===== src/rtl/cpu_defs_pkg.sv =====
// rtl/cpu_defs_pkg.sv - opcode constants, sequencer states and opcode classing for the mini-SRC control unit
package cpu_defs_pkg;

  localparam logic [4:0] OP_LD   = 5'b00000;
  localparam logic [4:0] OP_LDI  = 5'b00001;
  localparam logic [4:0] OP_ST   = 5'b00010;
  localparam logic [4:0] OP_ADD  = 5'b00011;
  localparam logic [4:0] OP_SUB  = 5'b00100;
  localparam logic [4:0] OP_SHR  = 5'b00101;
  localparam logic [4:0] OP_SHL  = 5'b00110;
  localparam logic [4:0] OP_ROR  = 5'b00111;
  localparam logic [4:0] OP_ROL  = 5'b01000;
  localparam logic [4:0] OP_AND  = 5'b01001;
  localparam logic [4:0] OP_OR   = 5'b01010;
  localparam logic [4:0] OP_ADDI = 5'b01011;
  localparam logic [4:0] OP_ANDI = 5'b01100;
  localparam logic [4:0] OP_ORI  = 5'b01101;
  localparam logic [4:0] OP_MUL  = 5'b01110;
  localparam logic [4:0] OP_DIV  = 5'b01111;
  localparam logic [4:0] OP_NEG  = 5'b10000;
  localparam logic [4:0] OP_NOT  = 5'b10001;
  localparam logic [4:0] OP_BR   = 5'b10010;
  localparam logic [4:0] OP_JR   = 5'b10011;
  localparam logic [4:0] OP_JAL  = 5'b10100;
  localparam logic [4:0] OP_IN   = 5'b10101;
  localparam logic [4:0] OP_OUT  = 5'b10110;
  localparam logic [4:0] OP_MFHI = 5'b10111;
  localparam logic [4:0] OP_MFLO = 5'b11000;
  localparam logic [4:0] OP_NOP  = 5'b11001;
  localparam logic [4:0] OP_HALT = 5'b11010;

  typedef enum logic [3:0] {
    S_RESET, S_T0, S_T1, S_T2, S_T3, S_T4, S_T5, S_T6, S_T7, S_HALT
  } state_t;

  // Opcodes sharing an identical execute sequence collapse into one class
  typedef enum logic [3:0] {
    C_ALU, C_IMM, C_MULDIV, C_NEGNOT, C_LDI, C_LD, C_ST, C_BR,
    C_JR, C_JAL, C_IN, C_OUT, C_MFHI, C_MFLO, C_NOP, C_HALT
  } op_class_t;

  function automatic op_class_t decode_op(input logic [4:0] op);
    case (op)
      OP_LD:                                    return C_LD;
      OP_LDI:                                   return C_LDI;
      OP_ST:                                    return C_ST;
      OP_ADD, OP_SUB, OP_SHR, OP_SHL,
      OP_ROR, OP_ROL, OP_AND, OP_OR:            return C_ALU;
      OP_ADDI, OP_ANDI, OP_ORI:                 return C_IMM;
      OP_MUL, OP_DIV:                           return C_MULDIV;
      OP_NEG, OP_NOT:                           return C_NEGNOT;
      OP_BR:                                    return C_BR;
      OP_JR:                                    return C_JR;
      OP_JAL:                                   return C_JAL;
      OP_IN:                                    return C_IN;
      OP_OUT:                                   return C_OUT;
      OP_MFHI:                                  return C_MFHI;
      OP_MFLO:                                  return C_MFLO;
      OP_HALT:                                  return C_HALT;
      default:                                  return C_NOP;
    endcase
  endfunction

  function automatic state_t last_step(input op_class_t cls);
    case (cls)
      C_NEGNOT, C_JAL:               return S_T4;
      C_ALU, C_IMM, C_LDI:           return S_T5;
      C_MULDIV, C_BR:                return S_T6;
      C_LD, C_ST:                    return S_T7;
      default:                       return S_T3;
    endcase
  endfunction

endpackage


===== src/rtl/control_unit.sv =====
// rtl/control_unit.sv - hardwired Moore control sequencer stepping the mini-SRC datapath through fetch and execute
module control_unit
  import cpu_defs_pkg::*;
(
  input  logic       Clock,
  input  logic       Clear,
  input  logic [4:0] opcode,
  input  logic       CON,
  input  logic       Stop,
  output logic       PCout, ZHighout, ZLowout, MDRout, HIout, LOout, Cout, InPortOut, BAout, Rout,
  output logic       PCin, IRin, MARin, MDRin, Yin, ZLowIn, ZHighIn, HIin, LOin, CONin, OutPortIn, Rin, LinkIn,
  output logic       GRA, GRB, GRC,
  output logic       IncPC, ForceAdd,
  output logic       Read, Write,
  output logic       Run
);

  state_t    state, next_state;
  op_class_t cls;

  assign cls = decode_op(opcode);

  always_ff @(posedge Clock or negedge Clear) begin
    if (!Clear) state <= S_RESET;
    else        state <= next_state;
  end

  // Stop is only honoured at an instruction boundary so the current instruction completes
  always_comb begin
    next_state = state;
    case (state)
      S_RESET: next_state = S_T0;
      S_T0:    next_state = S_T1;
      S_T1:    next_state = S_T2;
      S_T2:    next_state = S_T3;
      S_T3, S_T4, S_T5, S_T6, S_T7: begin
        if (state >= last_step(cls)) begin
          if (cls == C_HALT || Stop) next_state = S_HALT;
          else                       next_state = S_T0;
        end else begin
          next_state = state_t'(state + 4'd1);
        end
      end
      S_HALT:  next_state = S_HALT;
      default: next_state = S_RESET;
    endcase
  end

  always_comb begin
    PCout = 1'b0; ZHighout = 1'b0; ZLowout = 1'b0; MDRout = 1'b0; HIout = 1'b0;
    LOout = 1'b0; Cout = 1'b0; InPortOut = 1'b0; BAout = 1'b0; Rout = 1'b0;
    PCin = 1'b0; IRin = 1'b0; MARin = 1'b0; MDRin = 1'b0; Yin = 1'b0; ZLowIn = 1'b0;
    ZHighIn = 1'b0; HIin = 1'b0; LOin = 1'b0; CONin = 1'b0; OutPortIn = 1'b0;
    Rin = 1'b0; LinkIn = 1'b0; GRA = 1'b0; GRB = 1'b0; GRC = 1'b0;
    IncPC = 1'b0; ForceAdd = 1'b0; Read = 1'b0; Write = 1'b0;
    Run = (state != S_RESET) && (state != S_HALT);

    case (state)
      S_T0: begin PCout = 1'b1; MARin = 1'b1; IncPC = 1'b1; ZLowIn = 1'b1; end
      S_T1: begin ZLowout = 1'b1; PCin = 1'b1; Read = 1'b1; MDRin = 1'b1; end
      S_T2: begin MDRout = 1'b1; IRin = 1'b1; end
      S_T3, S_T4, S_T5, S_T6, S_T7: begin
        case (cls)
          C_ALU, C_IMM: begin
            case (state)
              S_T3: begin GRB = 1'b1; Rout = 1'b1; Yin = 1'b1; end
              S_T4: begin
                ZLowIn = 1'b1;
                if (cls == C_ALU) begin GRC = 1'b1; Rout = 1'b1; end
                else              Cout = 1'b1;
              end
              S_T5: begin ZLowout = 1'b1; GRA = 1'b1; Rin = 1'b1; end
              default: ;
            endcase
          end
          C_MULDIV: begin
            case (state)
              S_T3: begin GRA = 1'b1; Rout = 1'b1; Yin = 1'b1; end
              S_T4: begin GRB = 1'b1; Rout = 1'b1; ZLowIn = 1'b1; ZHighIn = 1'b1; end
              S_T5: begin ZLowout = 1'b1; LOin = 1'b1; end
              S_T6: begin ZHighout = 1'b1; HIin = 1'b1; end
              default: ;
            endcase
          end
          C_NEGNOT: begin
            case (state)
              S_T3: begin GRB = 1'b1; Rout = 1'b1; ZLowIn = 1'b1; end
              S_T4: begin ZLowout = 1'b1; GRA = 1'b1; Rin = 1'b1; end
              default: ;
            endcase
          end
          // ldi, ld and st share the base+offset address computation
          C_LDI, C_LD, C_ST: begin
            case (state)
              S_T3: begin GRB = 1'b1; BAout = 1'b1; Yin = 1'b1; end
              S_T4: begin Cout = 1'b1; ForceAdd = 1'b1; ZLowIn = 1'b1; end
              S_T5: begin
                ZLowout = 1'b1;
                if (cls == C_LDI) begin GRA = 1'b1; Rin = 1'b1; end
                else              MARin = 1'b1;
              end
              S_T6: begin
                MDRin = 1'b1;
                if (cls == C_LD) Read = 1'b1;
                else begin GRA = 1'b1; Rout = 1'b1; end
              end
              S_T7: begin
                if (cls == C_LD) begin MDRout = 1'b1; GRA = 1'b1; Rin = 1'b1; end
                else             Write = 1'b1;
              end
              default: ;
            endcase
          end
          C_BR: begin
            case (state)
              S_T3: begin GRA = 1'b1; Rout = 1'b1; CONin = 1'b1; end
              S_T4: begin PCout = 1'b1; Yin = 1'b1; end
              S_T5: begin Cout = 1'b1; ForceAdd = 1'b1; ZLowIn = 1'b1; end
              S_T6: begin ZLowout = 1'b1; PCin = CON; end
              default: ;
            endcase
          end
          C_JR:   if (state == S_T3) begin GRA = 1'b1; Rout = 1'b1; PCin = 1'b1; end
          C_JAL: begin
            if (state == S_T3) begin PCout = 1'b1; LinkIn = 1'b1; end
            if (state == S_T4) begin GRA = 1'b1; Rout = 1'b1; PCin = 1'b1; end
          end
          C_IN:   if (state == S_T3) begin InPortOut = 1'b1; GRA = 1'b1; Rin = 1'b1; end
          C_OUT:  if (state == S_T3) begin GRA = 1'b1; Rout = 1'b1; OutPortIn = 1'b1; end
          C_MFHI: if (state == S_T3) begin HIout = 1'b1; GRA = 1'b1; Rin = 1'b1; end
          C_MFLO: if (state == S_T3) begin LOout = 1'b1; GRA = 1'b1; Rin = 1'b1; end
          default: ;
        endcase
      end
      default: ;
    endcase
  end

endmodule


===== config.mk =====
export PLATFORM = ihp-sg13g2
export DESIGN_NAME = control_unit
export DESIGN_NICKNAME = d
export VERILOG_FILES = /design/src/rtl/cpu_defs_pkg.sv /design/src/rtl/control_unit.sv
export SDC_FILE = /design/constraint.sdc
export NUM_CORES = 1
export LEC_CHECK = 0
export ABC_AREA = 1
export BUFFER_PORTS_ARGS = -buffer_cell sg13g2_buf_4
export CAP_MARGIN = 40
export CELL_PAD_IN_SITES_DETAIL_PLACEMENT = 0
export CELL_PAD_IN_SITES_GLOBAL_PLACEMENT = 1
export CORE_MARGIN = 24
export CORE_UTILIZATION = 32
export CTS_CLUSTER_DIAMETER = 150
export DETAILED_ROUTE_END_ITERATION = 10
export PLACE_DENSITY = 0.83
export SLEW_MARGIN = 5
export SYNTH_ARGS = -nofsm -noshare
export SYNTH_HDL_FRONTEND = slang
export SYNTH_SLANG_ARGS = --single-unit

===== constraint.sdc =====
create_clock -name Clock -period 1.1 [get_ports Clock]
set_input_delay 0.055 -clock Clock [delete_from_list [all_inputs] [get_ports Clock]]
set_output_delay 0.055 -clock Clock [all_outputs]
set_load 0.02 [all_outputs]

# Word-level counts from Yosys, hierarchy flattened
# Memories as Yosys holds them, arrays and structs flattened.
# Cells that the tools add are included.
dict set report word_totals {
  regBits 4
  rom_bits 192
  wordCells 126
  memories 2
}
# name depth word_bits rd rd_clocked_by_memory_dff wr line_no
set mem_list {}
lappend mem_list {{(no name shown)} 32 4 1 0 0 cpu_defs_pkg.sv:43} ;# case (op)
lappend mem_list {{(no name shown)} 16 4 1 0 0 cpu_defs_pkg.sv:65} ;# case (cls)
dict set report op_classes {
  n_addsub 1
  n_lt_le_gt_ge 1
  n_eq_ne 24
  mux 82
  reduce_logical 15
}
# cell n
set op_table {}
lappend op_table {{2-to-1 mux 1 bit} 56}
lappend op_table {{equality test 4 bit (second input constant)} 9}
lappend op_table {{equality test 4 x 3 -> 1 bit (second input constant)} 8}
lappend op_table {{one-hot mux 1 bit (2 select lines)} 14}
lappend op_table {{one-hot mux 4 bit (6 select lines)} 1}
lappend op_table {{equality test 4 x 2 -> 1 bit (second input constant)} 4}
lappend op_table {{one-hot mux 1 bit (3 select lines)} 5}
lappend op_table {{2-to-1 mux 4 bit} 3}
lappend op_table {{OR reduction 6 bit} 2}
lappend op_table {{equality test 4 x 1 -> 1 bit (second input constant)} 2}
lappend op_table {{zero test 4 bit} 2}
lappend op_table {{one-hot mux 1 bit (4 select lines)} 2}
lappend op_table {{OR reduction 7 bit} 1}
lappend op_table {{OR reduction 2 bit} 3}
lappend op_table {{OR reduction 3 bit} 2}
lappend op_table {{one-hot mux 1 bit (5 select lines)} 1}
lappend op_table {{OR reduction 5 bit} 1}
lappend op_table {{adder 4 x 1 -> 4 bit (second input constant)} 1}
lappend op_table {{>= comparator 4 bit} 1}
lappend op_table {{inequality test 4 bit (second input constant)} 1}
lappend op_table {{nonzero test 4 bit} 1}
lappend op_table {{OR reduction 4 bit} 1}
lappend op_table {{logical AND 1 bit} 1}
lappend op_table {{logical OR 1 bit} 1}

# Depth between registers and ports, before layout
# Gate-level depths: netlist of the first run.
dict set report logic_depth {
  word_depth 6
  mapped_depth 16
  mapped_depth_nobuf 16
}

# Worst setup path before layout of the first run
# Ideal clock, no wire load.
dict set report synth_timing {
  kind {register to output}
  start {register state[2]}
  end {output Rout}
  arrival_ps 1164
  required_ps 1045
  path_slack_ps -119
  stages_incl_launch_ff 8
  cell_sequence {dfrbpq_1 -> inv_1 -> nor2_1 -> inv_1 -> nor2_1 -> inv_1 -> nor3_1 -> or4_1}
}
dict set report synth_between {
  elab_chain_cells 5
  elab_cells_between_ends 14
  cone_classes {eq/ne: 5; mux: 7; reduce/logical: 2}
}
# element line_no
set synth_rtl {}
lappend synth_rtl {{start, declared} control_unit.sv:18} ;# state_t state, next_state;
lappend synth_rtl {{start signal, assigned} control_unit.sv:25} ;# else state <= next_state;
lappend synth_rtl {{equality test 4 x 3 -> 1 bit (on tied branches)} n/a}
lappend synth_rtl {{OR reduction 2 bit (no source line)} n/a}
lappend synth_rtl {{2-to-1 mux 1 bit} control_unit.sv:77} ;# case (state)
lappend synth_rtl {{one-hot mux 1 bit (5 select lines)} control_unit.sv:63} ;# case (cls)
lappend synth_rtl {{2-to-1 mux 1 bit (*)} control_unit.sv:58} ;# case (state)
lappend synth_rtl {{end, declared} control_unit.sv:10} ;# output logic PCout, ZHighout, ZLowout, MDRout, HIout, LOout, Cout, InPortOut, BAout, Rout,
# Every way passes the cells marked *; elsewhere a longest branch is shown, timed or not.

# Final worst setup path of the first run
dict set report layout_timing {
  start {input opcode[0]}
  end {output Rout}
}
dict set report layout_between {
  elab_chain_cells 6
  elab_cells_between_ends 21
  cone_classes {eq/ne: 10; mux: 6; reduce/logical: 4; memory: 1}
}
# element line_no
set layout_rtl {}
lappend layout_rtl {{start, declared} control_unit.sv:7} ;# input logic [4:0] opcode,
lappend layout_rtl {{memory read (32 x 4 bit) (*)} n/a}
lappend layout_rtl {{zero test 4 bit or equality test 4 x 3 -> 1 bit (tied branches)} {control_unit.sv:63, control_unit.sv:69, control_unit.sv:104}}
lappend layout_rtl {{2-to-1 mux 1 bit (on tied branches)} {control_unit.sv:69, control_unit.sv:104}}
lappend layout_rtl {{one-hot mux 1 bit (2 select lines) or 2-to-1 mux 1 bit (tied branches)} {control_unit.sv:65, control_unit.sv:94}}
lappend layout_rtl {{one-hot mux 1 bit (5 select lines) (*)} control_unit.sv:63}
lappend layout_rtl {{2-to-1 mux 1 bit (*)} control_unit.sv:58}
# Marked as above.

==> results.cfg, run 1 <==
[power]
switching_share_pct = 30.1
power_frac_seq_pct = 31.7
ir_worst_vdd_v = 0.00404
clkPwrFrac_pct = 23.3
combPwrFrac_pct = 45.0
power.switching_uw = 178
power.density_nw_per_um2 = 171
leakagePower_uw = 0.124
intPower_uw = 412

[routing]
drt_pass1_iterations = 4
topRoutingLayerUsed = Metal4
wl_metal3_mm = 2.45
postRouteAntennaNets = 0
wl_metal4_um = 224
wl_metal2_mm = 3.56
vias = 1620
via_per_inst = 5.06
drt_wl_total_mm = 6.24
wl_per_cell_um = 19.5
dr.first_iter.drc_count = 134
drc_errors = 0

[cells_and_area]
antenna_cells = 0
final_cell_mix = buf_1, nor2_2, buf_4
regMostFlops = state
final_common_cell = buf_1
reg_top3 = state: 4 flops
fillers = 265
layout.nets = 331
largest_reg_flops = 4
drive_gt1_share_pct = 45.9
syn2layout_area_growth_pct = 103

[yosys]
postSynthCellCount = 191
ys_seq_area_share_pct = 11.5
synth-seq-cells = 4
avgSynthCellArea_um2 = 8.90
synthFlopType = dfrbpq_1
syn_area_um2 = 1700
ys_types = 23
muxShareOfSynthArea_pct = 0
synth_comb_area_leader = simple AND/OR/NAND/NOR gates
synth_compound_area_share_pct = 13.9
synth-xor-area-share_pct = 0.854
ys_warn_count = 1
yosys.area_share.simple_pct = 61.8
syn_nets = 200

[critical_path]
r2r_slack_ps = 80
r2r-end = state[3]
worstPathArrival_ps = 1170
cp.depth = 14
cp_slowest_stage_delay_ps = 200
crit_path_end = Rout
slowest_stage = or4_1
crit_buf_inv = 5
worstSetupPathType = primary input to output pin
critPathLaunch = opcode[0]
r2r_start = state[1]
crit_required_ps = 1040
reg2regPathDepth = 11
startpoint_type = primary input
cpMostUsedCell = nand2_2
cp_top_family = simple AND/OR/NAND/NOR gates
critical_path.cell_chain = buf_16 -> nand2_2 -> buf_1 -> nand2_2 -> nand2_2 -> nand2_2 -> nand2b_2 -> buf_1 -> nor2_2 -> inv_2 -> nor2_2 -> o21ai_1 -> or4_1 -> buf_4
critPathCaptureType = output pin
crit_fanout = 6

[clock_network]
cts-root-buf = buf_4
htreeDepth = 1
numClockSinks = 4
ctsHoldBuffers = 0
cts_buffer_depth = 2
numCtsBuffers = 3
path_clk_slew_ps = 30
clock_latency_ps = 150
cts_tree = built

[die]
start_util_pct = 34.5
io_pins = 40
die_y_um = 121
tap_cells = 0
dieArea_um2 = 14600
rows = 18
design.core.area_um2 = 4930
die_width_um = 121

[placement]
hpwl_mm = 4.64
portBuffers = 39
place_ws_ps = -207
place.gp.congestion = 0.511

[timing]
drv_fanout = 0
skew_ps = 0.0392
relSlewSlack_pct = 94.6
max_freq_mhz = 816
rsz0062_at_grt = true
finalWorstSetupSlack_ps = -126
timing.final.crit_share_pct = 111
hold_ws_ps = 86.7
slew_violations = 0
setup_tns_ps = -941
finalSetupViolations = 21
hold_viol = 0
tightest_slew_ps = 135
min_period_ps = 1230

[grt]
antenna_found_initial = 0
grt_max_degree = 9
grt_usage_pct = 5.47
grt_pass1_vias = 1498
grt_pass1_wl_mm = 9.08
overflow = 0

[worst_hold_path]
hp-class = primary input to async pin

[run]
drv_cap = 0

[outcome]
status = finished with violations
violations = negative setup slack
-- per-layer routing --
| metal | up-vias | track usage [%] |
|---|---|---|
| Metal1 | 864 | - |
| Metal4 | 0 | 0 |
| Metal3 | 36 | 8.02 |
| Metal2 | 720 | 14.7 |
| Metal5 | - | 0 |
-- worst min-delay path by stage --
stage | from | end | slack, ps | cells after the start
floorplan | Clear | state[0] | 150 | 0
global placement | Clear | state[0] | 250 | 1
detailed placement | Clear | state[1] | 250 | 1
CTS | Clear | state[0] | 90 | 1
global route | Clear | state[1] | 80 | 1
finish | Clear | state[0] | 90 | 1
-- synth_stat cells, types with 2 or more instances --
cell type	n	area share [%]
nand3_1	18	9.6
nor3_1	10	5.3
nor2_1	40	17
inv_1	33	11
nand2_1	32	14
and2_1	2	1.1
dfrbpq_1	4	12
nor2_2	7	4.5
o21ai_1	8	4.3
a21oi_1	15	8.0
or4_1	2	1.7
nand2_2	9	5.8
-- worst reg2reg max path: stages (launching register included) --
cell	delay, ps
dfrbpq_2	210
nand2_1	100
inv_1	60
nor2_1	70
nand2_1	70
nor2_2	60
nand2_2	50
nand2_2	40
nand2_2	80
nand2_2	40
nand3_1	80
nand2_1	50
-- repair_timing --
item	in CTS	in global routing
resized for setup	43	62
pin swaps	22	28
endpoints found under the setup margin	27	31
setup buffers	18	20
-- cell type report --
cell class,count,area [µm²],area share [%]
multi-input cells,151,1510,43.7
repair buffers,128,1490,43.1
flip-flops and latches,4,200,5.77
clock buffers,3,43.5,1.26
inverters,34,216,6.24
-- per-stage QoR --
stage / cell area, µm² / total power, µW / cells / utilization, %
final: 3460 / 590 / 320 / 70.1
after CTS: 3040 / 549 / 304 / 61.6
after detailed placement: 2670 / 369 / 285 / 54.2
after global placement: 2670 / 369 / 285 / 54.2
after floorplan: 1710 / 285 / 191 / -
after global routing: 3460 / 631 / 320 / 70.1
-- kinds of logic after synthesis --
logic type      count (synthesis)
xor+xnor                        1
compound gates                 25
simple gates                  125
buf+inv                        36
flops                           4
-- power groups by stage --
| stage | logic [µW] | clock network (µW) | registers, µW |
|---|---|---|---|
| global route | 292 | 153 | 187 |
| finish | 266 | 137 | 187 |
| floorplan | 96.8 | 0 | 188 |
| detailed placement | 182 | 0 | 188 |
| global placement | 181 | 0 | 188 |
| CTS | 223 | 140 | 187 |
(Power assumes the default switching activity.)
==> run 2, diff against run 1 <==
Settings changed: BUFFER_PORTS_ARGS -buffer_cell sg13g2_buf_4 to not set, CORE_UTILIZATION 32 to 39, DONT_BUFFER_PORTS set to 1, PLACE_DENSITY 0.83 to 0.81, REMOVE_ABC_BUFFERS set to 1.
==> run 2 against run 1 <==
- the flow still finishes with violations (negative setup slack)
- global-route usage rose by 0.22 points
- largest power group unchanged
- first-iteration DRC count rose by 2.2%
- flip-flop and latch count did not move
- highest routed layer is now Metal5
- routed wire length fell by 6.8%
- clock power fell by 37%
- clock skew barely moved
==> results.cfg, run 2 (synthesized netlist as in run 1, its figures left out) <==
[routing]
postRouteAntennaNets = 0
vias = 1542
via_per_inst = 5.57
wl_per_cell_um = 21.0
drt_wl_total_mm = 5.81
dr.first_iter.drc_count = 137
drc_errors = 0
drt_pass1_iterations = 4

[clock_network]
clock_latency_ps = 130
cts_tree = built
cts-root-buf = buf_2
htreeDepth = 1
numClockSinks = 4
cts_buffer_depth = 2
path_clk_slew_ps = 30
numCtsBuffers = 3

[die]
tap_cells = 0
start_util_pct = 42.7
die_width_um = 114
dieArea_um2 = 13000
io_pins = 40
die_y_um = 114
rows = 16
design.core.area_um2 = 3980

[critical_path]
worstPathArrival_ps = 1080
worstSetupPathType = primary input to output pin
cp_slowest_stage_delay_ps = 130
startpoint_type = primary input
crit_required_ps = 1040
critPathCaptureType = output pin
slowest_stage = nand2_2
critical_path.cell_chain = nor2_2 -> nand2_2 -> nand2_2 -> nor2_2 -> a21oi_2 -> nand2_2 -> buf_1 -> nor3_2 -> a21oi_1 -> nor2b_1 -> nand3_1 -> buf_4
cpMostUsedCell = nand2_2
r2r_slack_ps = 40
crit_fanout = 7

[timing]
drv_fanout = 0
timing.final.crit_share_pct = 103
skew_ps = 0.261
rsz0062_at_grt = true
finalSetupViolations = 5
tightest_slew_ps = 217
min_period_ps = 1130
hold_viol = 0
finalWorstSetupSlack_ps = -31.3
max_freq_mhz = 884
slew_violations = 0
relSlewSlack_pct = 91.4

[grt]
grt_max_degree = 10
overflow = 0
antenna_found_initial = 0
grt_usage_pct = 5.69
grt_pass1_wl_mm = 8.50
grt_pass1_vias = 1399

[cells_and_area]
drive_gt1_share_pct = 39.7
syn2layout_area_growth_pct = 55.7
regMostFlops = state
largest_reg_flops = 4
final_cell_mix = buf_1, nor2_2, nand2_1
antenna_cells = 0
final_cells = 277
stdcell_area_um2 = 2650
final_common_cell = buf_1
layout.nets = 288
reg_top3 = state: 4 flops

[placement]
hpwl_mm = 4.44
post_dp_cell_area_um2 = 2110
placedCellCount = 243
place.gp.congestion = 0.546
portBuffers = 0

[outcome]
violations = negative setup slack
status = finished with violations

[power]
leakagePower_uw = 0.0978
finalPower_uw = 464
power.density_nw_per_um2 = 175
ir_worst_vdd_v = 0.00418

[worst_hold_path]
hp-class = primary input to async pin

[run]
drv_cap = 0
-- run 2: cell types whose count changed in the layout (fill, tap and decap cells not counted), sizes merged --
cell and delta:
buf -43
-- run 2: metrics by stage --
stage	setup TNS (ps)	util, %	hold WS (ps)	worst slack (ps)
2_1_floorplan	-119	-	152	-119
3_3_place_gp	-0.848	53.1	154	-0.848
3_5_place_dp	-383	53.1	154	-97.3
4_1_cts	-41.3	57.5	12.5	-15.0
5_1_grt	-1220	66.6	3.94	-110
6_report	-89.4	66.6	16.1	-31.3
-- run 2: critical path, delay by kind of cell --
family	cells	cell delay, ps
compound gates	2	180
simple gates	8	640
buf+inv	2	220
-- run 2: where the power goes --
part	internal, µW	switching, µW
Combinational	75.0	115
Clock	53.0	32.9
Sequential	187	0
-- run 2: per-layer routing --
metal	routed length, µm	up-vias	global-route usage, %
Metal5	2	-	0
Metal4	283	2	0.0371
Metal3	2500	56	8.79
Metal2	3030	702	14.6
Metal1	-	782	-
-- run 2: worst paths after layout --
check / cells after the start / endpoint / from
setup / recovery: 12 / GRA / opcode[2]
hold / removal: 0 / state[1] / Clear
max in group asynchronous: 0 / state[2] / Clear
hold reg to reg: 3 / state[2] / state[2]
setup reg to reg: 11 / state[3] / state[1]
min in group Clock: 4 / state[3] / Stop
-- run 2: final cells by class --
type / count / area [µm²]
fillers: 230 / 1330
inverters: 34 / 230
multi-input cells: 151 / 1480
clock buffers: 3 / 27.2
flip-flops and latches: 4 / 201
repair buffers: 85 / 708
-- run 2: timing repair --
item | in CTS | in global routing
pin swaps | 5 | 22
setup endpoints to repair | 19 | 29
cloned | 0 | 0
resized for setup | 25 | 58
setup buffers | 7 | 25
hold buffers | 0 | 0
==> run 3, diff against run 2 <==
Settings changed: PLACE_DENSITY 0.81 to 0.84.
==> run 3 against run 2 <==
- the flow still finishes with violations (negative setup slack)
- design area decreased by 0.21%
- power increased by 3.2%
- clock power increased by 5.9%
- sequential share of layout area decreased by 0.053 points
- hold slack improved by 130 ps
- register-to-register slack improved by 70 ps
- largest power group unchanged
==> results.cfg, run 3 (synthesized netlist as in run 1, its figures left out) <==
[routing]
wl_metal2_mm = 3.13
via_per_inst = 5.76
drt_wl_total_mm = 6.06
drc_errors = 0
postRouteAntennaNets = 0
wl_metal4_um = 472
wl_metal3_mm = 2.46
drt_pass1_iterations = 4
dr.first_iter.drc_count = 191
wl_per_cell_um = 22.6
vias = 1544

[clock_network]
cts-root-buf = buf_2
htreeDepth = 1
numClockSinks = 4
clock_latency_ps = 140
cts_buffer_depth = 2
cts_tree = built
path_clk_slew_ps = 30
numCtsBuffers = 3

[critical_path]
cpMostUsedCell = nor2_2
worstSetupPathType = primary input to output pin
r2r_slack_ps = 110
worstPathArrival_ps = 1100
slowest_stage = buf_4
crit_required_ps = 1040
critical_path.cell_chain = nand2_2 -> nand2_2 -> nand2_2 -> nor2_2 -> nor2_2 -> buf_2 -> nor2_2 -> inv_2 -> nor2_2 -> o21ai_1 -> nor2b_1 -> nand3_1 -> buf_4
startpoint_type = primary input
critPathCaptureType = output pin
crit_fanout = 8
cp_slowest_stage_delay_ps = 110

[timing]
rsz0062_at_grt = true
drv_fanout = 0
hold_viol = 0
finalWorstSetupSlack_ps = -55.6
timing.final.crit_share_pct = 105
slew_violations = 0
skew_ps = 0.194
finalSetupViolations = 7
relSlewSlack_pct = 91.0
tightest_slew_ps = 225
max_freq_mhz = 865
hold_ws_ps = 146
min_period_ps = 1160

[cells_and_area]
regMostFlops = state
final_core_utilization_pct = 66.4
reg_top3 = state: 4 flops
final_common_cell = buf_1
layout.nets = 279
drive_gt1_share_pct = 41.8
syn2layout_area_growth_pct = 55.4
largest_reg_flops = 4
antenna_cells = 0
final_cell_mix = buf_1, nor2_2, nand2_1

[worst_hold_path]
hp-class = primary input to register

[grt]
grt_max_degree = 10
grt_usage_pct = 5.78
grt_pass1_vias = 1376
overflow = 0
antenna_found_initial = 0
grt_pass1_wl_mm = 8.45

[die]
io_pins = 40
dieArea_um2 = 13000
start_util_pct = 42.7
rows = 16
die_y_um = 114
design.core.area_um2 = 3980
die_width_um = 114
tap_cells = 0

[power]
power.switching_uw = 160
leakagePower_uw = 0.101
switching_share_pct = 33.4
power_frac_seq_pct = 39.0
intPower_uw = 319
clkPwrFrac_pct = 19.1
combPwrFrac_pct = 41.9
ir_worst_vdd_v = 0.00386
power.density_nw_per_um2 = 181

[placement]
portBuffers = 0
hpwl_mm = 4.40
place.gp.congestion = 0.525
place_ws_ps = -98.2

[run]
drv_cap = 0

[outcome]
status = finished with violations
violations = negative setup slack
==> run 3: routing by layer <==
layer | vias to the layer above | part of all wire, % | global-route usage (%)
Metal4 | 0 | 7.8 | 0.0371
Metal3 | 87 | 41 | 8.25
Metal1 | 756 | - | -
Metal2 | 701 | 52 | 15.7
Metal5 | - | 0 | 0
==> run 3: path summary, 6_finish.rpt <==
| path | from | end | depth (start not counted) |
|---|---|---|---|
| max in group asynchronous | Clear | state[2] | 1 |
| worst min register to register | state[2] | state[2] | 3 |
| min in group asynchronous | Clear | state[1] | 1 |
| worst max-delay path | opcode[1] | GRA | 13 |
| worst max register to register | state[1] | state[0] | 10 |
| worst min-delay path | Stop | state[3] | 4 |
==> run 3: critical path: cells and delay by family <==
kind	cells	cell delay, ps
compound gates	1	100
simple gates	9	680
buf+inv	3	260
==> run 3: stage by stage <==
step | area, µm² | cells | setup TNS [ps] | total power (µW)
floorplan | 1680 | 189 | -119 | 281
global placement | 2080 | 241 | -39.4 | 320
detailed placement | 2080 | 241 | -499 | 323
CTS | 2280 | 253 | 0 | 436
global route | 2640 | 268 | -1480 | 506
finish | 2640 | 268 | -113 | 478
==> run 3: repair_timing <==
action,in CTS,in global routing
pin swaps,8,32
endpoints found under the setup margin,19,29
setup buffers,8,17
hold endpoints to repair,4,0
cloned,0,0
resized for setup,28,59
hold buffers,1,0
==> run 3: cell type report <==
type / count / area, µm²
Fill cell: 215 / 1340
Timing Repair Buffer: 76 / 695
Sequential cell: 4 / 200
Inverter: 34 / 216
Multi-Input combinational cell: 151 / 1500
Clock buffer: 3 / 27.2
==> run 3: power groups by stage <==
stage / clock [µW] / combinational [µW] / sequential [µW]
floorplan: 0 / 93.2 / 188
global placement: 0 / 132 / 188
detailed placement: 0 / 135 / 188
CTS: 95.9 / 153 / 187
global route: 101 / 218 / 187
finish: 91.1 / 200 / 187
